File: src/rtl/freq_div_pkg.sv
// Shared types and constants for the frequency-divider controller and its
// surrounding benches.
package freq_div_pkg;

    localparam int RATIO_W = 3;

    typedef logic [RATIO_W-1:0] ratio_t;

    // A ratio of zero would stall the divider, so it is rejected.
    localparam ratio_t ILLEGAL_RATIO = '0;

    typedef enum logic [2:0] {
        ST_INIT      = 3'd0,
        ST_IDLE      = 3'd1,
        ST_WAIT_EDGE = 3'd2,
        ST_APPLY     = 3'd3,
        ST_SETTLE    = 3'd4,
        ST_DONE      = 3'd5
    } state_t;

    // Width of a saturating counter that must be able to hold 'limit'.
    function automatic int sat_cnt_width(input int limit);
        return (limit < 1) ? 1 : $clog2(limit + 1);
    endfunction

endpackage

File: src/rtl/freq_div_ctrl_if.sv
// Requester-side bus of the divider controller.
//
// Handshake: a requester raises req[i] with req_ratio slice i stable and keeps
// both held until it sees gnt[i]. gnt is a one-cycle completion pulse; err is
// valid only in the gnt cycle. A req still high after its gnt counts as a new
// request. busy and cur_ratio are status only.
interface freq_div_ctrl_if
    import freq_div_pkg::*;
#(
    parameter int N_REQ = 4
);
    logic [N_REQ-1:0]         req;
    logic [N_REQ*RATIO_W-1:0] req_ratio;
    logic [N_REQ-1:0]         gnt;
    logic                     err;
    logic                     busy;
    ratio_t                   cur_ratio;

    // Requester side.
    modport master (
        output req, req_ratio,
        input  gnt, err, busy, cur_ratio
    );

    // Controller side.
    modport slave (
        input  req, req_ratio,
        output gnt, err, busy, cur_ratio
    );
endinterface

File: src/rtl/freq_div_ctrl_rr_arbiter.sv
// Combinational round-robin arbiter: picks the first active request at or
// after the pointer, wrapping around.
module rr_arbiter #(
    parameter int N  = 4,
    parameter int IW = (N > 1) ? $clog2(N) : 1
) (
    input  logic [N-1:0]  req,
    input  logic [IW-1:0] ptr,
    output logic [N-1:0]  grant,
    output logic [IW-1:0] idx
);

    // Scan the requesters starting at ptr; first hit wins.
    always_comb begin
        logic [IW-1:0] j;
        grant = '0;
        idx   = '0;
        j     = '0;
        for (int k = 0; k < N; k++) begin
            j = IW'((int'(ptr) + k) % N);
            if (grant == '0 && req[j]) begin
                grant[j] = 1'b1;
                idx      = j;
            end
        end
    end

endmodule

File: src/rtl/freq_div_ctrl.sv
// Owner of the divider ratio select and reset. Arbitrates ratio-change
// requests round-robin and applies each one glitch-safely: wait for a
// div_out falling edge, pulse the divider reset with the new ratio, then
// count div_out rising edges to confirm the divider is running again.
module freq_div_ctrl
    import freq_div_pkg::*;
#(
    parameter int     N_REQ         = 4,
    parameter ratio_t DEFAULT_RATIO = 3'd2,
    parameter int     RST_CYC       = 2,
    parameter int     SETTLE_EDGES  = 2,
    parameter int     TIMEOUT       = 64
) (
    input  logic            clk,
    input  logic            rst,
    freq_div_ctrl_if.slave  bus,
    output ratio_t          div_in,
    output logic            div_rst,
    input  logic            div_out,
    output state_t          dbg_state
);

    localparam int IW = $clog2(N_REQ);
    localparam int CW = sat_cnt_width(TIMEOUT);
    localparam int EW = sat_cnt_width(SETTLE_EDGES);

    localparam logic [CW-1:0] TO_LAST    = CW'(TIMEOUT - 1);
    localparam logic [CW-1:0] RST_LAST   = CW'(RST_CYC - 1);
    localparam logic [EW-1:0] EDGE_LAST  = EW'(SETTLE_EDGES - 1);
    localparam logic [IW-1:0] IDX_LAST   = IW'(N_REQ - 1);

    state_t             state;
    ratio_t             cur_ratio;
    ratio_t             new_ratio;
    logic               div_rst_r;
    logic               busy_r;
    logic               err_r;
    logic               err_flag;
    logic               has_owner;
    logic               div_q;
    logic [N_REQ-1:0]   gnt_r;
    logic [N_REQ-1:0]   owner_oh;
    logic [IW-1:0]      ptr;
    logic [CW-1:0]      cnt;
    logic [EW-1:0]      edge_cnt;

    logic [N_REQ-1:0]   arb_grant;
    logic [IW-1:0]      arb_idx;
    logic               arb_any;
    ratio_t             req_sel;
    ratio_t             req_ratio_a [N_REQ];
    logic               rise;
    logic               fall;
    logic               settle_done;
    logic               to_hit;

    // Unpack the flat ratio bus into one slice per requester.
    for (genvar g = 0; g < N_REQ; g++) begin : g_unpack
        assign req_ratio_a[g] = bus.req_ratio[g*RATIO_W +: RATIO_W];
    end

    rr_arbiter #(
        .N  (N_REQ),
        .IW (IW)
    ) u_arb (
        .req   (bus.req),
        .ptr   (ptr),
        .grant (arb_grant),
        .idx   (arb_idx)
    );

    assign arb_any     = |arb_grant;
    assign req_sel     = req_ratio_a[arb_idx];
    assign rise        = div_out & ~div_q;
    assign fall        = ~div_out & div_q;
    assign settle_done = rise && (edge_cnt == EDGE_LAST);
    assign to_hit      = (cnt == TO_LAST);

    assign bus.gnt       = gnt_r;
    assign bus.err       = err_r;
    assign bus.busy      = busy_r;
    assign bus.cur_ratio = cur_ratio;
    assign div_in        = cur_ratio;
    assign div_rst       = div_rst_r;
    assign dbg_state     = state;

    // One-cycle history of div_out for edge detection.
    always_ff @(posedge clk or negedge rst) begin
        if (!rst) begin
            div_q <= 1'b0;
        end else begin
            div_q <= div_out;
        end
    end

    // Control FSM; every output is a register written here.
    always_ff @(posedge clk or negedge rst) begin
        if (!rst) begin
            state     <= ST_INIT;
            cur_ratio <= DEFAULT_RATIO;
            new_ratio <= DEFAULT_RATIO;
            div_rst_r <= 1'b0;
            busy_r    <= 1'b1;
            err_r     <= 1'b0;
            err_flag  <= 1'b0;
            has_owner <= 1'b0;
            gnt_r     <= '0;
            owner_oh  <= '0;
            ptr       <= '0;
            cnt       <= '0;
            edge_cnt  <= '0;
        end else begin
            gnt_r <= '0;
            err_r <= 1'b0;
            case (state)
                ST_INIT: begin
                    // Hold the divider in reset, then confirm it runs.
                    if (cnt == RST_LAST) begin
                        div_rst_r <= 1'b1;
                        has_owner <= 1'b0;
                        cnt       <= '0;
                        edge_cnt  <= '0;
                        state     <= ST_SETTLE;
                    end else begin
                        cnt <= cnt + 1'b1;
                    end
                end

                ST_IDLE: begin
                    // The gnt cycle is skipped so a requester that has not
                    // yet dropped req is not granted twice.
                    if (gnt_r != '0) begin
                        busy_r <= 1'b0;
                    end else if (arb_any) begin
                        owner_oh  <= arb_grant;
                        new_ratio <= req_sel;
                        has_owner <= 1'b1;
                        busy_r    <= 1'b1;
                        cnt       <= '0;
                        ptr       <= (arb_idx == IDX_LAST) ? '0 : arb_idx + 1'b1;
                        if (req_sel == ILLEGAL_RATIO) begin
                            err_flag <= 1'b1;
                            state    <= ST_DONE;
                        end else if (req_sel == cur_ratio) begin
                            state <= ST_DONE;
                        end else begin
                            state <= ST_WAIT_EDGE;
                        end
                    end else begin
                        busy_r <= 1'b0;
                    end
                end

                ST_WAIT_EDGE: begin
                    // Switch only right after a falling edge; a stuck
                    // divider is switched anyway and flagged.
                    if (fall || to_hit) begin
                        if (!fall) begin
                            err_flag <= 1'b1;
                        end
                        cur_ratio <= new_ratio;
                        div_rst_r <= 1'b0;
                        cnt       <= '0;
                        state     <= ST_APPLY;
                    end else begin
                        cnt <= cnt + 1'b1;
                    end
                end

                ST_APPLY: begin
                    // Divider reset held for RST_CYC cycles.
                    if (cnt == RST_LAST) begin
                        div_rst_r <= 1'b1;
                        cnt       <= '0;
                        edge_cnt  <= '0;
                        state     <= ST_SETTLE;
                    end else begin
                        cnt <= cnt + 1'b1;
                    end
                end

                ST_SETTLE: begin
                    // Count rising edges until lock or timeout.
                    if (settle_done || to_hit) begin
                        cnt      <= '0;
                        edge_cnt <= '0;
                        if (has_owner) begin
                            if (!settle_done) begin
                                err_flag <= 1'b1;
                            end
                            state <= ST_DONE;
                        end else begin
                            err_r  <= !settle_done;
                            busy_r <= 1'b0;
                            state  <= ST_IDLE;
                        end
                    end else begin
                        cnt <= cnt + 1'b1;
                        if (rise) begin
                            edge_cnt <= edge_cnt + 1'b1;
                        end
                    end
                end

                ST_DONE: begin
                    // Completion pulse to the owner with the outcome.
                    gnt_r    <= owner_oh;
                    err_r    <= err_flag;
                    err_flag <= 1'b0;
                    state    <= ST_IDLE;
                end

                default: begin
                    state <= ST_INIT;
                end
            endcase
        end
    end

endmodule

File: src/flat_wrapper.sv
// flat-port wrapper written by rule: the top's interface ports become plain ports
module freq_div_ctrl_flat import freq_div_pkg::*;
#(
    parameter int     N_REQ         = 4,
    parameter ratio_t DEFAULT_RATIO = 3'd2,
    parameter int     RST_CYC       = 2,
    parameter int     SETTLE_EDGES  = 2,
    parameter int     TIMEOUT       = 64
)
  (clk, rst, div_in, div_rst, div_out, dbg_state, bus_req, bus_req_ratio, bus_gnt, bus_err, bus_busy, bus_cur_ratio);
  freq_div_ctrl_if #(.N_REQ(N_REQ)) bus_i ();
  input  logic clk;
  input  logic rst;
  output ratio_t div_in;
  output logic div_rst;
  input  logic div_out;
  output state_t dbg_state;
  input wire logic [$bits(bus_i.req)-1:0] bus_req;
  input wire logic [$bits(bus_i.req_ratio)-1:0] bus_req_ratio;
  output wire logic [$bits(bus_i.gnt)-1:0] bus_gnt;
  output wire logic [$bits(bus_i.err)-1:0] bus_err;
  output wire logic [$bits(bus_i.busy)-1:0] bus_busy;
  output wire logic [$bits(bus_i.cur_ratio)-1:0] bus_cur_ratio;
  assign bus_i.req = bus_req;
  assign bus_i.req_ratio = bus_req_ratio;
  assign bus_gnt = bus_i.gnt;
  assign bus_err = bus_i.err;
  assign bus_busy = bus_i.busy;
  assign bus_cur_ratio = bus_i.cur_ratio;
  freq_div_ctrl #(.N_REQ(N_REQ), .DEFAULT_RATIO(DEFAULT_RATIO), .RST_CYC(RST_CYC), .SETTLE_EDGES(SETTLE_EDGES), .TIMEOUT(TIMEOUT)) u_core (.clk(clk), .rst(rst), .bus(bus_i), .div_in(div_in), .div_rst(div_rst), .div_out(div_out), .dbg_state(dbg_state));
endmodule
File: config.mk
export PLATFORM = ihp-sg13g2
export DESIGN_NAME = freq_div_ctrl_flat
export DESIGN_NICKNAME = d
export VERILOG_FILES = /design/src/rtl/freq_div_pkg.sv /design/src/rtl/freq_div_ctrl_if.sv /design/src/rtl/freq_div_ctrl_rr_arbiter.sv /design/src/rtl/freq_div_ctrl.sv /design/src/flat_wrapper.sv
export SDC_FILE = /design/constraint.sdc
export NUM_CORES = 1
export LEC_CHECK = 0
export BUFFER_PORTS_ARGS = -buffer_cell sg13g2_buf_2
export CORE_UTILIZATION = 57
export DETAILED_ROUTE_END_ITERATION = 8
export PLACE_DENSITY = 0.81
export SLEW_MARGIN = 15
export SYNTH_ARGS = -nofsm -noshare
export SYNTH_HDL_FRONTEND = slang
export SYNTH_SLANG_ARGS = --single-unit
File: constraint.sdc
create_clock -name clk -period 1.9 [get_ports clk]
set_input_delay 0.19 -clock clk [delete_from_list [all_inputs] [get_ports clk]]
set_output_delay 0.19 -clock clk [all_outputs]
set_load 0.01 [all_outputs]
# Yosys cells after proc, flatten, opt, wreduce, memory -nomap -nowiden
# Index checks and enable logic that the tools add are counted.
[op_classes]
n_reduce_logical = 34
muxes = 72
order_cmp = 9
n_addsub = 6
eq_ne = 22
n_bitwise = 9
[op_table]
columns = ["operator", "n"]
rows = [
  ["$mux 7", 5],
  ["$mux 3", 10],
  ["$pmux 7 s4", 1],
  ["$mux 1", 27],
  ["$mux 4", 5],
  ["$mux 2", 8],
  ["$pmux 3 s5", 1],
  ["$reduce_and 3->1", 5],
  ["$ne 2x1->1 const B", 7],
  ["$logic_not 4->1", 3],
  ["$lt 2x3->1 const B", 4],
  ["$or 4x4->4", 3],
  ["$reduce_bool 4->1", 3],
  ["$reduce_and 9->1", 1],
  ["$bmux 1 s2", 4],
  ["$demux 1 s2", 4],
  ["$ge 2x1->1 const B", 4],
  ["$logic_and 1x1->1", 8],
  ["$ne 2x2->1 const B", 4],
  ["$pmux 1 s2", 4],
  ["$reduce_bool 2->1", 4],
  ["$add 7x1->7 const B", 1],
  ["$eq 7x1->1 const B", 1],
  ["$eq 7x6->1 const B", 1],
  ["other kinds (24)", 34],
]
[totals]
regBits = 34
output_inout_bits = 16
wordCells = 166
in_bits = 19

# Logic depth before layout (Yosys ltp)
# Gate-level depths: netlist of the first run.
[logic_depth]
ltp_word = 24
ltp_mapped = 10

# Hierarchy
# A second synthesis of the first run with hierarchy kept.
[unflattened]
hier_cells = 231
area_unflattened_um2 = 3735.7
[by_module_without_submodules]
columns = ["mod", "n_inst", "cells_per_inst", "area_each_um2", "seq_area_each_um2"]
rows = [
  ["freq_div_ctrl", 1, 200, 3438.1, 1665.6],
  ["rr_arbiter", 1, 31, 297.6, 0.0],
]

# Worst setup path before layout of the first run
# OpenSTA, ideal clock, no wires.
[synth_path]
kind = "register to register"
start = "register u_core.ptr[0]"
end = "register u_core.state[0], in the netlist u_core.dbg_state[0]"
synth_period_minus_slack_ns = 1.442
arrival_time_ns = 1.317
path_stages_with_launch = 10
setup_slack_ns = 0.458
n_path_buf = 1
setup_ns = 0.125
path_cell_list = "dfrbpq_1 > nor2b_2 > o21ai_1 > nand4_1 > buf_4 > mux4_1 > or4_1 > nand4_1 > a221oi_1 > o21ai_1"
[synth_between]
elab_chain_cells = 24
elab_cells_between_ends = 62
[synth_rtl]
columns = ["element", "line", "text"]
rows = [
  ["start, declared", "freq_div_ctrl.sv:43", "logic [IW-1:0] ptr;"],
  ["start signal, assigned", "freq_div_ctrl.sv:140", "ptr <= (arb_idx == IDX_LAST) ? '0 : arb_idx + 1'b1;"],
  ["parallel branches: the longest is 24 deep, another holds $lt 2x3->1", "-", ""],
  ["end signal, assigned", "freq_div_ctrl.sv:143", "state <= ST_DONE;"],
  ["end signal, assigned", "freq_div_ctrl.sv:145", "state <= ST_DONE;"],
  ["end signal, assigned", "freq_div_ctrl.sv:147", "state <= ST_WAIT_EDGE;"],
  ["end, declared", "freq_div_ctrl.sv:32", "state_t state;"],
]
# Parallel ways; which one is timed is not known. The select of a mux whose other input is x is not followed.
# A chain may end at the register's enable or synchronous reset.

# Worst setup path after layout of the first run
[layout_path]
start = "register u_core.ptr[1]"
end = "register u_core.state[0], in the netlist u_core.dbg_state[0]"
# The elaborated chain is that of the path after synthesis.

==> flow_summary.ini, run 1 <==
[status]
status = finished clean

[worst_setup_path]
end_kind = flip-flop
cp_max_fo = 8
start_kind = flip-flop
critical_path_class = reg2reg
crit_arrival_ps = 1770
crit_required_ps = 2010

[finish]
num-fill-cells = 330
diodes = 0
final_nets = 320
multi_input_area_mm2 = 0.00192
drive_gt1_frac = 0.154
most-common-layout-cells = 35 x buf_2, 34 x dfrbpq_1, 26 x o21ai_1
regArea_mm2 = 0.00167
final_core_util = 0.664
final_common_cell = buf_2
design_area_mm2 = 0.00427
area_delta_synth_final_pct = 12.7

[hold_path]
hp-class = in2reg

[floorplanning]
core-area_mm2 = 0.00644
ios = 35
die_h_um = 117
n_tap_cell = 0
initial_core_util = 0.589
die-width_um = 117
die-area_mm2 = 0.0136
rows = 21

[timing]
setup_viol = 0
min_period_over_period = 0.876
rsz0062_at_grt = false
drv_fanout = 0
hold_slack_ps = 64.7
hold_violations = 0
worstMarginPinSlew_ps = 365
finalSetupTns_ps = 0
relSlewSlack = 0.854
fin_skew_ps = 4.52
drv_slew = 0
min_period_ps = 1660
fmax_mhz = 601

[cts]
clk_latency_ps = 220
htree_levels = 3
post_cts_resize_count = 0
cts_buffers = 9
hold_buffers = 0
cts.sinks = 34
cts_tree = built
path_clk_slew_ps = 40
ctsLongestPathBuffers = 2
cts_root_buf = buf_4

[detailed_routing]
vias = 1928
avgRoutedWirePerCell_um = 23.1
drt-initial-drc-count = 132
ant_nets = 0
first_pass_iters = 4
totalWireLength_um = 7050
drc = 0
viasPerCell = 6.32

[synth]
synth_top_cell_by_area = dfrbpq_1
avgSynthCellArea_um2 = 14.9
synth_cells = 254
yosysSeqAreaShare = 0.439
syn_area_mm2 = 0.00379
synth_fp_nets = 273
synth_top_area_frac = 0.439
synthSimpleGateAreaFrac = 0.274
synthTopCellsByArea = dfrbpq_1 44%, o21ai_1 6.2%, a21oi_1 5.7%
synth-xor-area-share = 0.0115
synthMuxAreaShare = 0.0742
synth.distinct_cells = 30
synth-compound-area-share = 0.146
ys_seq_elements = 34
yosysWarnings = 1
synth_comb_area_leader = simple AND/OR/NAND/NOR gates

[power]
p_leak_nw = 155
peakVddDrop_mv = 4.61
p_per_area_mw_per_mm2 = 698
fin_total_pwr_w = 0.00298

[grt]
grt_start_max_net_pins = 9
grt_pass1_vias = 1840
grt_usage = 0.0724
gr-total-overflow = 0
antenna_found_initial = 0
grt_first_pass_wirelength_um = 11100

[placement]
place_area_mm2 = 0.00408
dp_hpwl_um = 5310
io_buffers = 34
gp_congestion = 0.514

[job]
maxCapViolations = 0
## layer usage
metal,up-vias,global-route usage,routed length [um]
Metal1,1009,-,-
Metal4,0,0,235
Metal3,53,0.104,2950
Metal5,-,0,0
Metal2,866,0.198,3870
## cells in the mapped netlist
library cell,instances
nand2_1,24
a22oi_1,3
nor2b_1,10
or2_1,6
nand2b_1,10
nor4_1,2
inv_1,17
nand3_1,8
mux2_1,5
a221oi_1,2
inv_2,1
nand4_1,7
a21o_1,3
dfrbpq_1,34
xnor2_1,3
and2_1,7
nor3_1,11
buf_1,9
mux4_1,5
and3_1,2
a21oi_1,24
nor2_1,24
buf_4,1
or3_1,1
or4_1,1
o21ai_1,26
nor2b_2,1
nand3b_1,1
buf_2,3
and4_1,3
## registers in the layout, indices dropped and copies added (netlist names), 2 cells and up
signal                count
u_core.cnt                7
u_core.bus.gnt            4
u_core.owner_oh           4
u_core.bus.cur_ratio      3
u_core.dbg_state          3
u_core.new_ratio          3
u_core.edge_cnt           2
u_core.ptr                2
## worst max-delay path, cell delays in order (launching register included)
cell and delay [ps]:
dfrbpq_1 260, nor2_1 100, a21o_1 130, a221oi_1 120, buf_1 200, mux4_1 240
or4_1 140, nand4_1 130, a221oi_1 160, o21ai_1 60
## cell type report
type / instances / share of cell area
Sequential cell: 34 / 0.390
Clock inverter: 6 / 0.00764
Timing Repair Buffer: 49 / 0.0998
Clock buffer: 9 / 0.0306
Multi-Input combinational cell: 189 / 0.449
Inverter: 18 / 0.0234
## through the flow
step	std cells	worst slack [ps]
floorplan	254	458
global placement	287	58.7
detailed placement	287	-10.2
CTS	302	1.15
global route	305	141
finish	305	235
## where the power goes
part           total [W]  internal, W  switching (W)
Combinational    0.00115     0.000516       0.000637
Sequential       0.00147      0.00131       0.000161
Clock           0.000362     0.000183       0.000180
## cell families after synthesis
logic type,Yosys count
buffers and inverters,31
and+or+nand+nor,118
AOI/OAI and AO/OA,58
muxes,10
xor gates and xnor gates,3
DFF,34
## repair_timing
action,in CTS,in global routing
setup endpoints to repair,1,3
setup buffers,0,3
pin swaps,1,1
## path summary, 6_finish.rpt
kind / endpoint / from / depth (start not counted) / slack (ps)
min in group asynchronous: u_core.bus.gnt[1] / rst / 1 / 210
max in group asynchronous: u_core.div_rst / rst / 3 / 1230
min: u_core.div_q / div_out / 1 / 60
max: u_core.dbg_state[0] / u_core.ptr[1] / 9 / 240
min reg2reg: u_core.bus.gnt[0] / u_core.owner_oh[0] / 1 / 270
max reg2reg: u_core.dbg_state[0] / u_core.ptr[1] / 9 / 240
Power figures use the tool's default switching activity.
==> run 2, diff against run 1 <==
Settings changed: BUFFER_PORTS_ARGS -buffer_cell sg13g2_buf_2 to default, CORE_UTILIZATION 57 to 56, DONT_BUFFER_PORTS from default to 1, PLACE_DENSITY 0.81 to 0.77.
Clock period 1.9 ns to 1.4 ns, I/O delays scaled along.
==> flow_summary.ini, run 2 (synthesized netlist as in run 1, its figures left out) <==
[status]
status = finished with violations
violations = negative setup slack

[cts]
clk_latency_ps = 220
cts.sinks = 34
cts_buffers = 9
ctsLongestPathBuffers = 2
cts_root_buf = buf_4
cts_tree = built
path_clk_slew_ps = 40
htree_levels = 3

[worst_setup_path]
cpPeakStageDelay_ps = 260
crit_required_ps = 1510
rr_endpoint = u_core.dbg_state[2]
cp_max_fo = 6
ff2ff_setup_slack_ps = -130
crit_slowest_cell = mux4_1
critPathBufInv = 2
cp_top_family = simple AND/OR/NAND/NOR gates
rr_startpoint = u_core.ptr[0]
r2r_cells = 10
start_kind = flip-flop
crit_path_cell_trace = nor2b_2 > o21ai_1 > nand4_1 > buf_8 > mux4_1 > or4_1 > nand4_1 > buf_1 > nor2_2 > a21oi_1
critical_path_class = reg2reg
crit_arrival_ps = 1640
end_kind = flip-flop
path_common_cell = nand4_1

[detailed_routing]
avgRoutedWirePerCell_um = 21.9
ant_nets = 0
viasPerCell = 6.05
first_pass_iters = 5
drt-initial-drc-count = 136
vias = 1937
totalWireLength_um = 7000
drc = 0

[power]
peakVddDrop_mv = 7.22
p_per_area_mw_per_mm2 = 959
p_leak_nw = 151

[grt]
grt_usage = 0.0762
grt_pass1_vias = 1935
gr-total-overflow = 0
antenna_found_initial = 0
grt_first_pass_wirelength_um = 11700
grt_start_max_net_pins = 35

[timing]
fmax_mhz = 654
worstMarginPinSlew_ps = 288
fin_skew_ps = 6.32
relSlewSlack = 0.885
setup_ws_ps = -128
hold_violations = 0
min_period_ps = 1530
setup_viol = 4
rsz0062_at_grt = true
hold_slack_ps = 16.8
drv_fanout = 0
min_period_over_period = 1.09
finalSetupTns_ps = -314
drv_slew = 0

[floorplanning]
die_h_um = 117
die-width_um = 117
die-area_mm2 = 0.0138
ios = 35
rows = 21
initial_core_util = 0.585
core-area_mm2 = 0.00648
n_tap_cell = 0

[finish]
final_core_util = 0.684
final_nets = 334
drive_gt1_frac = 0.0813
num-fill-cells = 324
regMostFlops = u_core.cnt
diodes = 0
final_common_cell = buf_1
area_delta_synth_final_pct = 16.9
largest_register_ff_count = 7
most-common-layout-cells = 54 x buf_1, 31 x dfrbpq_1, 26 x o21ai_1, 24 x a21oi_1

[job]
maxCapViolations = 0

[hold_path]
hp-class = in2async

[placement]
gp_congestion = 0.547
io_buffers = 0
dp_hpwl_um = 5190
[run 2: metrics by stage]
| stage | std cells | power (W) | cell area, um2 | worst slack, ps |
|---|---|---|---|---|
| final | 320 | 0.00425 | 4430 | -128 |
| after global routing | 320 | 0.00457 | 4430 | -219 |
| after CTS | 312 | 0.00421 | 4330 | -95.4 |
| after detailed placement | 290 | 0.00363 | 4090 | -104 |
| after global placement | 290 | 0.00358 | 4090 | -45.8 |
| after floorplan | 254 | 0.00312 | 3790 | 4.95 |
[run 2: power breakdown]
group	internal, W	switching (W)
combinational	0.000835	0.000939
sequential	0.00178	0.000196
clock	0.000256	0.000244
total	0.00287	0.00138
[run 2: routing by layer]
| metal | wire length (um) | global-route usage | up-vias |
|---|---|---|---|
| Metal5 | 0 | 0 | - |
| Metal4 | 252 | 0.00138 | 0 |
| Metal3 | 2930 | 0.110 | 56 |
| Metal2 | 3820 | 0.206 | 840 |
| Metal1 | - | - | 1041 |
[run 2: layout make-up]
| class | count | area (um2) | share of cell area |
|---|---|---|---|
| Inverter | 18 | 99.8 | 0.0225 |
| Timing Repair Buffer | 63 | 544 | 0.123 |
| Multi-Input combinational cell | 189 | 1950 | 0.439 |
| Clock inverter | 6 | 32.7 | 0.00737 |
| Clock buffer | 10 | 138 | 0.0311 |
| Sequential cell | 34 | 1670 | 0.377 |
[run 2: timing repair]
item                                    CTS  global route
pin swaps                                 3             4
hold buffers                              1             3
resized for setup                         4             4
hold endpoints to repair                  1             4
endpoints found under the setup margin    7            11
setup buffers                             5             6
[run 2: worst max path at each step]
stage,start,to,slack (ps),cells after the start
floorplan,u_core.ptr[0],u_core.dbg_state[0],5,9
global placement,u_core.ptr[1],u_core.dbg_state[0],-50,9
detailed placement,u_core.ptr[0],u_core.dbg_state[0],-100,9
CTS,u_core.ptr[0],u_core.dbg_state[0],-100,9
global route,u_core.ptr[0],u_core.dbg_state[0],-220,9
finish,u_core.ptr[0],u_core.dbg_state[2],-130,10
==> run 3, diff against run 2 <==
Settings changed: GPL_TIMING_DRIVEN from default to 0.
==> flow_summary.ini, run 3 (synthesized netlist as in run 1, its figures left out) <==
[floorplanning]
initial_core_util = 0.585
rows = 21
n_tap_cell = 0
core-area_mm2 = 0.00648
die-width_um = 117
ios = 35
die_h_um = 117
die-area_mm2 = 0.0138

[placement]
dp_hpwl_um = 4710
dp.cells = 260
place_area_mm2 = 0.00384
io_buffers = 0
gp_congestion = 0.512

[power]
peakVddDrop_mv = 12.3
switching_share = 0.324
net-switching-power_w = 0.00139
p_leak_nw = 146
p_per_area_mw_per_mm2 = 957
power_frac_clock = 0.115
comb_power_share = 0.424
intPower_w = 0.00291
seqPwrFrac = 0.462

[worst_setup_path]
crit_required_ps = 1500
crit_slowest_cell = dfrbpq_2
end_kind = flip-flop
path_common_cell = buf_2
crit_arrival_ps = 1620
critical_path_class = reg2reg
crit_path_cell_trace = buf_2 > a21o_1 > a221oi_1 > buf_2 > mux4_1 > buf_2 > nand4_1 > nand4_1 > a221oi_1 > o21ai_1
cpPeakStageDelay_ps = 200
start_kind = flip-flop
cp_max_fo = 6

[hold_path]
hp-class = in2async

[detailed_routing]
wl_metal3_um = 2960
routedLengthmetal2_um = 3880
avgRoutedWirePerCell_um = 22.1
ant_nets = 0
first_pass_iters = 4
metal4WireLength_um = 317
totalWireLength_um = 7160
drc = 0
viasPerCell = 6.08
drt-initial-drc-count = 170
vias = 1969

[timing]
min_period_over_period = 1.08
drv_slew = 0
rsz0062_at_grt = true
relSlewSlack = 0.911
hold_slack_ps = 10.5
fmax_mhz = 659
fin_skew_ps = 6.44
finalSetupTns_ps = -320
min_period_ps = 1520
setup_ws_ps = -117
setup_viol = 4
hold_violations = 0
drv_fanout = 0
worstMarginPinSlew_ps = 223

[job]
maxCapViolations = 0

[status]
status = finished with violations
violations = negative setup slack

[finish]
final_common_cell = buf_1
design_area_mm2 = 0.00450
num-fill-cells = 329
area_delta_synth_final_pct = 18.7
final_core_util = 0.695
largest_register_ff_count = 7
drive_gt1_frac = 0.145
regArea_mm2 = 0.00168
multi_input_area_mm2 = 0.00198
final_nets = 338
most-common-layout-cells = 49 x buf_1, 27 x dfrbpq_1, 26 x o21ai_1, 24 x a21oi_1, 23 x inv_1
diodes = 0
stdcell_count = 324
regMostFlops = u_core.cnt

[grt]
grt_start_max_net_pins = 35
antenna_found_initial = 0
gr-total-overflow = 0
grt_first_pass_wirelength_um = 11500
grt_pass1_vias = 1901
grt_usage = 0.0732

[cts]
clk_latency_ps = 220
path_clk_slew_ps = 40
cts_root_buf = buf_4
cts_tree = built
cts_buffers = 9
ctsLongestPathBuffers = 2
cts.sinks = 34
htree_levels = 3
[run 3: changes by cell type in the layout (fill, tap and decap cells not counted), sizes merged]
cell	previous run	this run
dlygate4sd3	4	3
buf	69	74
[run 3: metrics by stage]
| step | setup slack, ps | total power, W |
|---|---|---|
| 2_1_floorplan | 4.95 | 0.00312 |
| 3_3_place_gp | -159 | 0.00339 |
| 3_5_place_dp | -204 | 0.00345 |
| 4_1_cts | -107 | 0.00414 |
| 5_1_grt | -241 | 0.00461 |
| 6_report | -117 | 0.00431 |
[run 3: worst max-delay path: cells and delay by family (launching register included)]
| kind | cells | cell delay (ps) |
|---|---|---|
| compound gates | 4 | 470 |
| flops | 1 | 200 |
| simple gates | 2 | 210 |
| mux | 1 | 180 |
| buf+inv | 3 | 340 |
[run 3: area by class of cell]
cell class              instances  share of cell area
multi-input cells             189               0.440
flip-flops and latches         34               0.373
repair buffers                 55               0.104
clock buffers                  10              0.0306
plain buffers                  12              0.0238
inverters                      18              0.0222
clock inverters                 6             0.00726
[run 3: per-layer routing]
layer   vias to the layer above  track usage  share of wire
Metal1                     1045            -              -
Metal2                      853        0.202           0.54
Metal3                       71        0.103           0.41
Metal4                        0     0.000346          0.044
Metal5                        -            0              0
[run 3: repair_timing]
item / CTS / global route
setup endpoints to repair: 13 / 19
gates cloned: 0 / 0
gates resized for setup: 12 / 19
setup buffers: 24 / 22
pin swaps: 8 / 5
hold buffers: 1 / 2
endpoints found under the hold margin: 1 / 2
[run 3: final timing paths]
path	start	to	slack, ps	cells past startpoint
max	u_core.ptr[1]	u_core.dbg_state[0]	-120	10
min	rst	u_core.bus.cur_ratio[1]	10	0
max reg2reg	u_core.ptr[1]	u_core.dbg_state[0]	-120	10
min reg2reg	u_core.owner_oh[1]	u_core.bus.gnt[1]	270	1
max in group asynchronous	rst	u_core.bus.cur_ratio[2]	960	1
min in group clk	bus_req[0]	u_core.owner_oh[0]	20	2
[run 3: power groups by stage]
| stage | combinational [W] | sequential [W] | clock (W) |
|---|---|---|---|
| 4_1_cts | 0.00164 | 0.00200 | 0.000505 |
| 5_1_grt | 0.00204 | 0.00202 | 0.000552 |
| 3_3_place_gp | 0.00138 | 0.00201 | 0 |
| 2_1_floorplan | 0.00117 | 0.00195 | 0 |
| 3_5_place_dp | 0.00144 | 0.00202 | 0 |
| 6_report | 0.00182 | 0.00199 | 0.000493 |
